File: config.mk
export PLATFORM = ihp-sg13g2
export DESIGN_NAME = fb_scanout
export DESIGN_NICKNAME = d
export VERILOG_FILES = /design/src/rtl/fb_pkg.sv /design/src/rtl/vga_timing_gen.sv /design/src/rtl/fb_scanout.sv
export SDC_FILE = /design/constraint.sdc
export NUM_CORES = 1
export LEC_CHECK = 0
export ABC_AREA = 0
export BUFFER_PORTS_ARGS = -buffer_cell sg13g2_buf_4
export CAP_MARGIN = 20
export CORE_MARGIN = 20
export CORE_UTILIZATION = 40
export CTS_BUF_LIST = sg13g2_buf_4 sg13g2_buf_8
export CTS_CLUSTER_SIZE = 8
export DETAILED_ROUTE_END_ITERATION = 6
export GPL_TIMING_DRIVEN = 0
export HOLD_SLACK_MARGIN = 0.02
export PLACE_DENSITY = 0.55
export SETUP_SLACK_MARGIN = 0.15
export SLEW_MARGIN = 5
export SYNTH_ARGS = -nofsm -noshare
export SYNTH_HDL_FRONTEND = slang
export SYNTH_SLANG_ARGS = --single-unit
File: constraint.sdc
create_clock -name clk -period 5.25 [get_ports clk]
set_input_delay 0.525 -clock clk [delete_from_list [all_inputs] [get_ports clk]]
set_output_delay 0.525 -clock clk [all_outputs]
set_load 0.05 [all_outputs]
File: src/rtl/fb_pkg.sv
`default_nettype none
// ============================================================================
// fb_pkg : shared constants, pipeline record and factor clamp for fb_scanout
// Rev    : 1.0
// ============================================================================
package fb_pkg;

  localparam int FB_LARGURA = 160;
  localparam int FB_ALTURA  = 120;
  localparam int FB_H_ACT   = 640;
  localparam int FB_H_FP    = 16;
  localparam int FB_H_SYNC  = 96;
  localparam int FB_H_BP    = 48;
  localparam int FB_V_ACT   = 480;
  localparam int FB_V_FP    = 10;
  localparam int FB_V_SYNC  = 2;
  localparam int FB_V_BP    = 33;

  localparam int ADDR_W = 19;
  localparam int PIX_W  = 8;
  localparam int CRD_W  = 10;

  typedef enum logic [1:0] {
    SRC_BLANK  = 2'd0,
    SRC_BORDER = 2'd1,
    SRC_RAM    = 2'd2
  } pix_src_e;

  // Everything that must stay aligned with the RAM data as it moves down the pipe
  typedef struct packed {
    logic             hsync;
    logic             vsync;
    logic             fs;
    pix_src_e         src;
    logic [CRD_W-1:0] x;
    logic [CRD_W-1:0] y;
  } pipe_t;

  localparam pipe_t PIPE_RST = '{hsync: 1'b1, vsync: 1'b1, fs: 1'b0,
                                 src: SRC_BLANK, x: '0, y: '0};

  function automatic logic [2:0] clamp_fator(input logic [2:0] f);
    logic [2:0] r;
    r = f;
    if (f == 3'd0) r = 3'd1;
    else if (f > 3'd4) r = 3'd4;
    return r;
  endfunction

endpackage
`default_nettype wire

File: src/rtl/vga_timing_gen.sv
`default_nettype none
// ============================================================================
// vga_timing_gen : free-running h/v raster counters with raw (S0) syncs/flags
// Rev            : 1.0
// ============================================================================
module vga_timing_gen
  import fb_pkg::*;
#(
  parameter int H_ACT  = FB_H_ACT,
  parameter int H_FP   = FB_H_FP,
  parameter int H_SYNC = FB_H_SYNC,
  parameter int H_BP   = FB_H_BP,
  parameter int V_ACT  = FB_V_ACT,
  parameter int V_FP   = FB_V_FP,
  parameter int V_SYNC = FB_V_SYNC,
  parameter int V_BP   = FB_V_BP
) (
  input  logic             clk,
  input  logic             reset,
  output logic [CRD_W-1:0] h,
  output logic [CRD_W-1:0] v,
  output logic             hsync_raw,
  output logic             vsync_raw,
  output logic             active,
  output logic             frame_start
);

  localparam logic [CRD_W-1:0] H_LAST = CRD_W'(H_ACT + H_FP + H_SYNC + H_BP - 1);
  localparam logic [CRD_W-1:0] V_LAST = CRD_W'(V_ACT + V_FP + V_SYNC + V_BP - 1);
  localparam logic [CRD_W-1:0] H_SS   = CRD_W'(H_ACT + H_FP);
  localparam logic [CRD_W-1:0] H_SE   = CRD_W'(H_ACT + H_FP + H_SYNC);
  localparam logic [CRD_W-1:0] V_SS   = CRD_W'(V_ACT + V_FP);
  localparam logic [CRD_W-1:0] V_SE   = CRD_W'(V_ACT + V_FP + V_SYNC);
  localparam logic [CRD_W-1:0] H_ACTW = CRD_W'(H_ACT);
  localparam logic [CRD_W-1:0] V_ACTW = CRD_W'(V_ACT);

  logic [CRD_W-1:0] h_q, h_d, v_q, v_d;

  always_comb begin
    h_d = h_q + CRD_W'(1);
    v_d = v_q;
    if (h_q == H_LAST) begin
      h_d = '0;
      v_d = (v_q == V_LAST) ? '0 : v_q + CRD_W'(1);
    end
  end

  always_ff @(posedge clk or negedge reset) begin
    if (!reset) begin
      h_q <= '0;
      v_q <= '0;
    end else begin
      h_q <= h_d;
      v_q <= v_d;
    end
  end

  assign h           = h_q;
  assign v           = v_q;
  assign hsync_raw   = !((h_q >= H_SS) && (h_q < H_SE));
  assign vsync_raw   = !((v_q >= V_SS) && (v_q < V_SE));
  assign active      = (h_q < H_ACTW) && (v_q < V_ACTW);
  assign frame_start = (h_q == '0) && (v_q == '0);

endmodule
`default_nettype wire

File: src/rtl/fb_scanout.sv
`default_nettype none
// ============================================================================
// fb_scanout : raster reader for the zoom frame buffer, image centred on screen
// Rev        : 1.0
// ============================================================================
module fb_scanout
  import fb_pkg::*;
#(
  parameter int               LARGURA = FB_LARGURA,
  parameter int               ALTURA  = FB_ALTURA,
  parameter int               H_ACT   = FB_H_ACT,
  parameter int               H_FP    = FB_H_FP,
  parameter int               H_SYNC  = FB_H_SYNC,
  parameter int               H_BP    = FB_H_BP,
  parameter int               V_ACT   = FB_V_ACT,
  parameter int               V_FP    = FB_V_FP,
  parameter int               V_SYNC  = FB_V_SYNC,
  parameter int               V_BP    = FB_V_BP,
  parameter logic [PIX_W-1:0] BORDER  = 8'h00
) (
  input  logic              clk,
  input  logic              reset,
  input  logic [2:0]        fator,
  output logic [ADDR_W-1:0] ram_rdaddr,
  input  logic [PIX_W-1:0]  ram_data,
  output logic              hsync,
  output logic              vsync,
  output logic              pix_valid,
  output logic [CRD_W-1:0]  pix_x,
  output logic [CRD_W-1:0]  pix_y,
  output logic [PIX_W-1:0]  pixel,
  output logic              frame_start
);

  localparam logic [10:0] H_ACTW = 11'(H_ACT);
  localparam logic [10:0] V_ACTW = 11'(V_ACT);
  localparam logic [10:0] LARGW  = 11'(LARGURA);
  localparam logic [10:0] ALTW   = 11'(ALTURA);

  logic [CRD_W-1:0]  h, v;
  logic              hs0, vs0, act0, fs0;
  logic [2:0]        f_q, f_d, f_cur;
  logic [10:0]       win_w, win_h, x0, y0;
  logic              in_win;
  logic [ADDR_W-1:0] addr_cnt_q, addr_cnt_d, addr_base, rdaddr_q, rdaddr_d;
  pipe_t             s0, s1_q, s2_q, out_q;
  logic [PIX_W-1:0]  pixel_q, pixel_d;

  vga_timing_gen #(
    .H_ACT (H_ACT), .H_FP (H_FP), .H_SYNC (H_SYNC), .H_BP (H_BP),
    .V_ACT (V_ACT), .V_FP (V_FP), .V_SYNC (V_SYNC), .V_BP (V_BP)
  ) u_timing (
    .clk         (clk),
    .reset       (reset),
    .h           (h),
    .v           (v),
    .hsync_raw   (hs0),
    .vsync_raw   (vs0),
    .active      (act0),
    .frame_start (fs0)
  );

  // S0: the (0,0) cycle already decodes with the freshly latched factor
  always_comb begin
    f_cur  = fs0 ? clamp_fator(fator) : f_q;
    f_d    = f_cur;
    win_w  = LARGW * 11'(f_cur);
    win_h  = ALTW * 11'(f_cur);
    x0     = (H_ACTW - win_w) >> 1;
    y0     = (V_ACTW - win_h) >> 1;
    in_win = act0 &&
             ({1'b0, h} >= x0) && ({1'b0, h} < x0 + win_w) &&
             ({1'b0, v} >= y0) && ({1'b0, v} < y0 + win_h);
    addr_base  = fs0 ? '0 : addr_cnt_q;
    addr_cnt_d = in_win ? addr_base + ADDR_W'(1) : addr_base;
    rdaddr_d   = in_win ? addr_base : rdaddr_q;
    s0 = '{hsync: hs0, vsync: vs0, fs: fs0,
           src:   in_win ? SRC_RAM : (act0 ? SRC_BORDER : SRC_BLANK),
           x:     act0 ? h : '0,
           y:     act0 ? v : '0};
  end

  // S2: RAM data for this pixel is on ram_data now
  always_comb begin
    case (s2_q.src)
      SRC_RAM:    pixel_d = ram_data;
      SRC_BORDER: pixel_d = BORDER;
      default:    pixel_d = '0;
    endcase
  end

  always_ff @(posedge clk or negedge reset) begin
    if (!reset) begin
      f_q        <= 3'd1;
      addr_cnt_q <= '0;
      rdaddr_q   <= '0;
      s1_q       <= PIPE_RST;
      s2_q       <= PIPE_RST;
      out_q      <= PIPE_RST;
      pixel_q    <= '0;
    end else begin
      f_q        <= f_d;
      addr_cnt_q <= addr_cnt_d;
      rdaddr_q   <= rdaddr_d;
      s1_q       <= s0;
      s2_q       <= s1_q;
      out_q      <= s2_q;
      pixel_q    <= pixel_d;
    end
  end

  assign ram_rdaddr  = rdaddr_q;
  assign hsync       = out_q.hsync;
  assign vsync       = out_q.vsync;
  assign pix_valid   = (out_q.src != SRC_BLANK);
  assign pix_x       = out_q.x;
  assign pix_y       = out_q.y;
  assign pixel       = pixel_q;
  assign frame_start = out_q.fs;

endmodule
`default_nettype wire

==> impl_metrics.toml, run 1 <==
[timing]
tightest_slew_ps = 383
setup-tns-final_ps = 0
worst_slew_margin_rel_pct = 84.7
final-hold-violation-count = 0
finalCriticalPeriod_ps = 3180
drv_fanout = 1
finalSetupViolCount = 0
period_share_pct = 60.6
hold_slack_ps = 189
rsz0062_at_grt = "false"
skew_ps = 10.8
fmax_ghz = 0.315
finalMaxSlewViolations = 0

[global_route]
grt_pass1_wl_um = 32300
antenna_found_initial = 0
track_usage_pct = 6.27
globalRouteOverflowTotal = 0
grt_max_degree = 17
grt_pass1_vias = 4858

[setup_path]
crit_path_end_kind = "flip-flop"
crit_required_ps = 5430
cp_slowest_cell = "nand4_1"
crit_chain = "buf_2 > buf_1 > nor4_2 > and2_1 > buf_4 > buf_1 > nand2_2 > buf_4 > buf_1 > o21ai_1 > a22oi_1 > nand3b_1 > nand4_1 > or2_1 > buf_8 > inv_8 > buf_16 > buf_1 > nand4_1 > a21oi_1"
r2r_cells = 20
cp_common_cell = "buf_1"
slowest_delay_ps = 310
cp_max_fo = 8
start_kind = "flip-flop"
crit_type = "reg2reg"
cp_data_arrival_time_ps = 3360

[synth]
syn_inst = 581
synth-seq-area-share_pct = 60.2
ys_ff_latch = 141
synth_area_per_cell_um2 = 19.7
synth_cell_type_count = 38
netlist_area_um2 = 11500
ys.warnings.count = 1
syn_nets = 594

[cts]
cts_setup_buffers = 0
insertion_delay_ps = 300
htree_num_levels = 5
clk_pin_slew_worst_paths_ps = 30
cts_tree = "done"
clockBufferDepth = 3
cts_sinks = 141
cts-root-buf = "buf_8"
cts_resized = 0
holdBufCountCts = 0
numCtsBuffers = 49

[placement]
gp_congestion = 0.535
dp_hpwl_um = 14600
io_buffers = 61
place_area_um2 = 12800

[worst_hold_path]
hold_path.class = "reg2reg"
hold_depth = 0

[floorplanning]
initial_core_util_pct = 40.8
num_io_pins = 64
core_area_um2 = 28100
die_x_um = 209
rows = 44
die_area_um2 = 43800
chipHeight_um = 209
tap_cells = 0

[routing]
ant_nets = 0
dr_wl_metal4_um = 398
dr_total_vias = 4624
wl_metal2_um = 10300
route.metal3.wl_um = 9140
wl_per_cell_um = 26.1
firstDrtPassIters = 4
drtIter0Drc = 212
totalWireLength_um = 19800
post-route-drc-count = 0
viasPerCell = 6.09

[pwr]
power.leakage_nw = 981
power_mw = 2.52
p_per_area_nw_per_um2 = 181
p_seq_share_pct = 57.1
irDropWorstVdd_mv = 2.40
pwr-share-comb_pct = 2.3
switching_share_pct = 14.8
intPower_mw = 2.15
p_sw_mw = 0.374
clockPowerShare_pct = 40.6

[finish]
design_area_um2 = 14000
layout_commonest_cell = "dfrbpq_1"
syn_to_final_growth_pct = 21.9
final_net_count = 761
num_antenna_cells = 0
drive_gt1_share_pct = 19.0
mostFrequentLayoutCells = "141 x dfrbpq_1, 97 x buf_1, 67 x buf_4"

[run_status]
violations = "fanout limit"
status = "finished, violations left"

[flow_run]
drv_cap = 0
## cell usage after synthesis
library cell,n,share of area [%]
tielo,1,0.063
a21oi_2,1,0.13
a221oi_1,8,1.0
nor4_1,8,0.76
buf_2,4,0.32
and2_1,49,3.9
or3_1,3,0.33
nor3_2,3,0.43
inv_8,1,0.16
nor2_1,35,2.2
and4_1,4,0.51
inv_4,1,0.095
xor2_1,4,0.51
nor2b_1,5,0.40
a21oi_1,25,2.0
a22oi_1,4,0.38
nand2_2,3,0.28
buf_8,7,1.4
nand3_1,18,1.4
buf_1,42,2.7
dfrbpq_1,141,60
nand3b_1,2,0.22
nand4_1,11,1.0
nor2_2,1,0.095
o21ai_1,38,3.0
xnor2_1,21,2.7
nor4_2,6,1.1
buf_16,1,0.40
nor3_1,11,0.87
and3_1,6,0.66
nand2b_1,6,0.47
a21o_1,6,0.66
inv_1,22,1.0
or4_1,6,0.76
nand2_1,37,2.3
mux2_1,25,4.0
or2_1,9,0.71
buf_4,6,0.76
## worst max-delay path, delay by kind of cell (launching register included)
kind | cells | cell delay [ps]
compound gates | 3 | 400
buf+inv | 10 | 1250
simple gates | 7 | 1240
flops | 1 | 160
## state kept, by name, summed over array words and instances (netlist names), 2 cells and up
name / flops
pixel: 8
s2_q: 24
addr_cnt_q: 19
f_q: 3
pix_x: 10
ram_rdaddr: 19
out_q: 2
u_timing.h: 10
u_timing.v: 10
pix_y: 9
s1_q: 24
## worst paths after layout
path	slack (ps)	endpoint	startpoint
setup / recovery	2070	addr_cnt_q[7]$_DFF_PN0_	u_timing.v[7]$_DFFE_PN0P_
hold / removal	190	s2_q[6]$_DFF_PN0_	s1_q[6]$_DFF_PN0_
setup reg to reg	2070	addr_cnt_q[7]$_DFF_PN0_	u_timing.v[7]$_DFFE_PN0P_
hold reg to reg	190	s2_q[6]$_DFF_PN0_	s1_q[6]$_DFF_PN0_
max in group asynchronous	3780	pix_y[0]$_DFF_PN0_	reset
min in group asynchronous	650	addr_cnt_q[9]$_DFF_PN0_	reset
## layout make-up
cell class	instances	area [µm²]
Multi-Input combinational cell	355	3760
Sequential cell	141	6910
Clock inverter	13	70.8
Fill cell	1577	14100
Timing Repair Buffer	116	1280
Buffer	60	639
Inverter	24	149
Tie cell	1	7.26
Clock buffer	49	1160
## logic make-up after synthesis
logic type,after synthesis,synth area share [%]
flops,141,60.2
buf+inv,84,6.87
xor+xnor,25,3.16
mux,25,3.96
simple gates,223,18.5
compound gates,82,7.17
other cells,1,0.0633
## metal layers
metal	vias up	part of all wire, %	GRT usage (%)
Metal1	2416	-	-
Metal2	2109	52	15.2
Metal3	97	46	10.4
Metal4	2	2.0	0.0201
Metal5	-	0.010	0
## power groups by stage
stage | sequential [mW] | clock, mW | combinational [mW]
global placement | 1.45 | 0 | 0.0510
CTS | 1.44 | 1.04 | 0.0582
global route | 1.44 | 1.10 | 0.0637
floorplan | 1.45 | 0 | 0.0269
detailed placement | 1.45 | 0 | 0.0579
finish | 1.44 | 1.02 | 0.0583
## through the flow
stage	utilization, %	cells	setup WS [ps]
2_1_floorplan	-	581	3220
3_3_place_gp	44.0	642	2840
3_5_place_dp	45.4	697	2130
4_1_cts	49.7	759	2120
5_1_grt	49.7	759	1830
6_report	49.7	759	2070
Power figures use the tool's default switching activity.
==> inputs of run 2 (changes only) <==
==> constraint.sdc (replaced) <==
create_clock -name clk -period 3.2 [get_ports clk]
set_input_delay 0.32 -clock clk [delete_from_list [all_inputs] [get_ports clk]]
set_output_delay 0.32 -clock clk [all_outputs]
set_load 0.05 [all_outputs]
==> impl_metrics.toml, run 2 (same netlist as run 1, synthesis figures left out) <==
[routing]
firstDrtPassIters = 4
viasPerCell = 6.07
totalWireLength_um = 19900
dr_total_vias = 4635
route.metal3.wl_um = 9110
ant_nets = 0
top_layer_used = "Metal4"
post-route-drc-count = 0
wl_metal2_um = 10200
wl_per_cell_um = 26.0
dr_wl_metal4_um = 603
drtIter0Drc = 252

[timing]
worst_slew_margin_rel_pct = 85.0
rsz0062_at_grt = "false"
finalMaxSlewViolations = 0
period_share_pct = 89.3
setup-tns-final_ps = 0
drv_fanout = 1
finalCriticalPeriod_ps = 2860
fmax_ghz = 0.350
finalSetupViolCount = 0
tightest_slew_ps = 376
skew_ps = 9.02
final-hold-violation-count = 0
final_critical_path_setup_slack_ps = 341

[pwr]
power.leakage_nw = 979
clockPowerShare_pct = 40.6
intPower_mw = 3.52
p_seq_share_pct = 57.1
p_sw_mw = 0.614
p_per_area_nw_per_um2 = 295
switching_share_pct = 14.8
pwr-share-comb_pct = 2.3
irDropWorstVdd_mv = 3.93

[cts]
cts-root-buf = "buf_8"
cts_sinks = 141
clk_pin_slew_worst_paths_ps = 30
numCtsBuffers = 49
htree_num_levels = 5
cts_tree = "done"
insertion_delay_ps = 300
clockBufferDepth = 3

[placement]
post-place-cells = 697
dp_slack_ps = 80.1
gp_congestion = 0.535
io_buffers = 61
dp_hpwl_um = 14600
place_area_um2 = 12800

[global_route]
track_usage_pct = 6.27
antenna_found_initial = 0
globalRouteOverflowTotal = 0
grt_max_degree = 17
grt_pass1_vias = 4861
grt_pass1_wl_um = 32300

[worst_hold_path]
hold_path.class = "in2reg"
hold_start = "ram_data[4]"
hold_depth = 2
min_to = "pixel[4]$_DFF_PN0_"

[setup_path]
start_kind = "flip-flop"
crit_chain = "buf_2 > buf_2 > nor4_2 > and2_1 > buf_4 > buf_1 > nand2_2 > buf_4 > buf_2 > o21ai_1 > a221oi_1 > a221oi_1 > a21oi_2 > or4_1 > buf_4 > buf_1 > nor3_2 > mux2_1"
crit_path_end_kind = "flip-flop"
slowest_delay_ps = 230
crit_type = "reg2reg"
r2r_cells = 18
cp_slowest_cell = "or4_1"
r2r-end = "addr_cnt_q[15]$_DFF_PN0_"
reg2reg_from = "u_timing.v[7]$_DFFE_PN0P_"
crit_required_ps = 3380
r2r_setup_slack_ps = 340
cp_data_arrival_time_ps = 3040
cp_max_fo = 8

[floorplanning]
core_area_um2 = 28100
chipHeight_um = 209
die_x_um = 209
tap_cells = 0
rows = 44
num_io_pins = 64
die_area_um2 = 43800
initial_core_util_pct = 40.8

[finish]
layout_commonest_cell = "dfrbpq_1"
num_antenna_cells = 0
fin_cells = 764
design_area_um2 = 14000
top_regs = "s1_q (24), s2_q (24)"
syn_to_final_growth_pct = 22.3
mostFrequentLayoutCells = "141 x dfrbpq_1, 98 x buf_1, 67 x buf_4"
drive_gt1_share_pct = 19.5
final_net_count = 766

[run_status]
status = "finished, violations left"
violations = "fanout limit"

[flow_run]
drv_cap = 0
-- run 2: cell types whose count changed in the layout (fill, tap and decap cells not counted), sizes merged --
cell,change
buf,+5
-- run 2: layout make-up --
| class | instances | area [µm²] |
|---|---|---|
| repair buffers | 121 | 1330 |
| tie cells | 1 | 7.26 |
| clock inverters | 13 | 70.8 |
| clock buffers | 49 | 1160 |
| fillers | 1572 | 14100 |
| plain buffers | 60 | 639 |
| multi-input cells | 355 | 3770 |
| inverters | 24 | 149 |
| flip-flops and latches | 141 | 6910 |
-- run 2: critical path: cells and delay by family, from the launching register on --
| family | cells | cell delay (ps) |
|---|---|---|
| and+or+nand+nor | 5 | 780 |
| muxes | 1 | 170 |
| DFF | 1 | 160 |
| buffers and inverters | 8 | 990 |
| AOI/OAI and AO/OA | 4 | 640 |
-- run 2: worst max path at each step --
| stage | endpoint | depth (start not counted) | start |
|---|---|---|---|
| 2_1_floorplan | addr_cnt_q[18]$_DFF_PN0_ | 14 | u_timing.v[9]$_DFFE_PN0P_ |
| 3_3_place_gp | addr_cnt_q[18]$_DFF_PN0_ | 14 | u_timing.v[5]$_DFFE_PN0P_ |
| 3_5_place_dp | addr_cnt_q[7]$_DFF_PN0_ | 20 | u_timing.v[7]$_DFFE_PN0P_ |
| 4_1_cts | addr_cnt_q[15]$_DFF_PN0_ | 18 | u_timing.v[7]$_DFFE_PN0P_ |
| 5_1_grt | addr_cnt_q[7]$_DFF_PN0_ | 20 | u_timing.v[7]$_DFFE_PN0P_ |
| 6_report | addr_cnt_q[15]$_DFF_PN0_ | 18 | u_timing.v[7]$_DFFE_PN0P_ |
-- run 2: stage by stage --
| stage | power (mW) | hold slack, ps | util [%] |
|---|---|---|---|
| 2_1_floorplan | 2.43 | 184 | - |
| 3_3_place_gp | 2.47 | 184 | 44.0 |
| 3_5_place_dp | 2.48 | 184 | 45.4 |
| 4_1_cts | 4.17 | 145 | 49.8 |
| 5_1_grt | 4.27 | 131 | 49.9 |
| 6_report | 4.14 | 170 | 49.9 |
-- run 2: what timing repair did --
| item | 4_1_cts | 5_1_grt |
|---|---|---|
| setup buffers | 2 | 3 |
| resized for setup | 2 | 3 |
| pin swaps | 0 | 0 |
| setup endpoints to repair | 15 | 29 |
| hold buffers | 0 | 0 |
-- run 2: power by group through the flow --
| stage | Sequential, mW | Combinational [mW] | Clock, mW |
|---|---|---|---|
| 2_1_floorplan | 2.38 | 0.0441 | 0 |
| 3_3_place_gp | 2.38 | 0.0836 | 0 |
| 3_5_place_dp | 2.38 | 0.0949 | 0 |
| 4_1_cts | 2.36 | 0.0954 | 1.71 |
| 5_1_grt | 2.36 | 0.105 | 1.80 |
| 6_report | 2.36 | 0.0955 | 1.68 |
-- run 2: per-layer routing --
layer	track usage [%]	vias to the layer above
Metal4	0.0201	0
Metal3	10.4	120
Metal1	-	2430
Metal5	0	-
Metal2	15.2	2085
==> inputs of run 3 (changes only) <==
--- a/config.mk
+++ b/config.mk
@@ -5,7 +5,8 @@
 export SDC_FILE = /design/constraint.sdc
 export NUM_CORES = 1
 export LEC_CHECK = 0
-export ABC_AREA = 0
+export ABC_AREA = 1
+export ABC_CLOCK_PERIOD_IN_PS = 3200
 export BUFFER_PORTS_ARGS = -buffer_cell sg13g2_buf_4
 export CAP_MARGIN = 20
 export CORE_MARGIN = 20
@@ -15,7 +16,7 @@
 export DETAILED_ROUTE_END_ITERATION = 6
 export GPL_TIMING_DRIVEN = 0
 export HOLD_SLACK_MARGIN = 0.02
-export PLACE_DENSITY = 0.55
+export PLACE_DENSITY = 0.56
 export SETUP_SLACK_MARGIN = 0.15
 export SLEW_MARGIN = 5
 export SYNTH_ARGS = -nofsm -noshare
==> impl_metrics.toml, run 3 <==
[run_status]
status = "finished, violations left"
violations = "fanout limit"

[timing]
final-hold-violation-count = 0
finalMaxSlewViolations = 0
drv_fanout = 1
finalSetupViolCount = 0
hold_slack_ps = 172
worst_slew_margin_rel_pct = 89.4
finalCriticalPeriod_ps = 2840
rsz0062_at_grt = "true"
setup-tns-final_ps = 0
period_share_pct = 88.8
tightest_slew_ps = 265
fmax_ghz = 0.352
final_critical_path_setup_slack_ps = 357
skew_ps = 6.28

[synth]
yosys-top-cells-area = "dfrbpq_1 67%, nand2_1 5.5%, nor2_1 4.9%"
syn_nets = 565
synth_area_per_cell_um2 = 18.8
netlist_area_um2 = 10400
yosysMostFrequentCell = "dfrbpq_1"
synth_top_cell_area_share_pct = 66.7
yosysTopAreaCell = "dfrbpq_1"
synth-seq-area-share_pct = 66.7
ys.warnings.count = 1
syn_inst = 552
yosys-top-cells-count = "141 x dfrbpq_1, 79 x nand2_1, 70 x nor2_1"
synth_cell_type_count = 26
synthFlopType = "dfrbpq_1"
ys_ff_latch = 141

[routing]
wl_per_cell_um = 23.1
firstDrtPassIters = 4
viasPerCell = 5.43
drtIter0Drc = 140
ant_nets = 0
dr_total_vias = 4140
post-route-drc-count = 0
totalWireLength_um = 17600

[cts]
htree_num_levels = 5
cts_sinks = 141
clockBufferDepth = 3
cts_tree = "done"
numCtsBuffers = 49
insertion_delay_ps = 300
clk_pin_slew_worst_paths_ps = 20
cts-root-buf = "buf_8"

[floorplanning]
tap_cells = 0
die_x_um = 201
num_io_pins = 64
initial_core_util_pct = 41.7
die_area_um2 = 40300
chipHeight_um = 201
rows = 41
core_area_um2 = 24800

[finish]
final_net_count = 765
num_antenna_cells = 0
mostFrequentLayoutCells = "127 x dfrbpq_1, 106 x buf_1, 71 x inv_1"
layout_commonest_cell = "dfrbpq_1"
design_area_um2 = 13300
nFillCells = 1357
top_regs = "s1_q (24), s2_q (24)"
syn_to_final_growth_pct = 28.3
drive_gt1_share_pct = 24.0
fin_cells = 763

[setup_path]
crit_path_end_kind = "flip-flop"
cp_common_cell = "nor2_2"
slowest_delay_ps = 200
r2r_setup_slack_ps = 360
crit_type = "reg2reg"
cp_data_arrival_time_ps = 3020
cp_max_fo = 4
cp_slowest_cell = "dfrbpq_2"
crit_required_ps = 3380
start_kind = "flip-flop"

[flow_run]
drv_cap = 0

[global_route]
grt_max_degree = 17
antenna_found_initial = 0
track_usage_pct = 5.86
globalRouteOverflowTotal = 0
grt_pass1_wl_um = 26800
grt_pass1_vias = 4185

[pwr]
irDropWorstVdd_mv = 3.11
power.leakage_nw = 816
p_per_area_nw_per_um2 = 325

[placement]
place_area_um2 = 11500
dp_hpwl_um = 12600
gp_congestion = 0.485
io_buffers = 62
dp_slack_ps = -360
post-place-cells = 649

[worst_hold_path]
hold_path.class = "in2reg"
run 3: cell type report:
type	instances	area, µm²	area share, %
Sequential cell	141	6930	52.2
Multi-Input combinational cell	318	2920	22.0
Timing Repair Buffer	149	1590	11.9
Clock buffer	49	1160	8.70
Inverter	62	345	2.60
Buffer	30	258	1.94
Clock inverter	13	70.8	0.533
Tie cell	1	7.26	0.0547
run 3: kinds of logic after synthesis:
logic type	synth area share (%)
AND/OR/NAND/NOR	20.0
flip-flops	66.7
buffers and inverters	5.70
AO/OA/AOI/OAI	4.14
XOR/XNOR	2.66
multiplexers	0.701
other	0.0701
run 3: what timing repair did:
item	4_1_cts	5_1_grt
gates resized for setup	5	41
setup buffers	9	43
setup endpoints to repair	11	11
pin swaps	6	33
hold endpoints to repair	0	0
hold buffers	0	0
run 3: power by group:
part | internal, mW | switching [mW]
combinational | 0.0791 | 0.137
sequential | 2.40 | 0.0139
clock | 1.13 | 0.552
run 3: critical path, delay by kind of cell, from the launching register on:
| family | cells | cell delay (ps) |
|---|---|---|
| AO/OA/AOI/OAI | 2 | 110 |
| buffers and inverters | 7 | 660 |
| flip-flops | 1 | 200 |
| AND/OR/NAND/NOR | 20 | 1750 |
run 3: final timing paths:
| path | to | startpoint | cells past startpoint |
|---|---|---|---|
| setup reg to reg | addr_cnt_q[16]$_DFF_PN0_ | u_timing.h[4]$_DFF_PN0_ | 29 |
| setup / recovery | addr_cnt_q[16]$_DFF_PN0_ | u_timing.h[4]$_DFF_PN0_ | 29 |
| hold reg to reg | s2_q[19]$_DFF_PN0_ | s1_q[19]$_DFF_PN0_ | 0 |
| max in group asynchronous | s1_q[15]$_DFF_PN0_ | reset | 6 |
| hold / removal | pixel[1]$_DFF_PN0_ | ram_data[1] | 2 |
| min in group asynchronous | ram_rdaddr[14]$_DFFE_PN0P_ | reset | 3 |
run 3: stage by stage:
step,power (mW),util (%)
floorplan,2.54,-
global placement,2.63,45.3
detailed placement,2.64,46.3
CTS,4.33,51.6
global route,4.44,53.4
finish,4.31,53.4
run 3: layer usage:
| layer | routed length [µm] | track usage (%) | vias up |
|---|---|---|---|
| Metal4 | 219 | 0 | 0 |
| Metal5 | 0 | 0 | - |
| Metal3 | 7790 | 9.59 | 44 |
| Metal1 | - | - | 2273 |
| Metal2 | 9630 | 14.3 | 1823 |
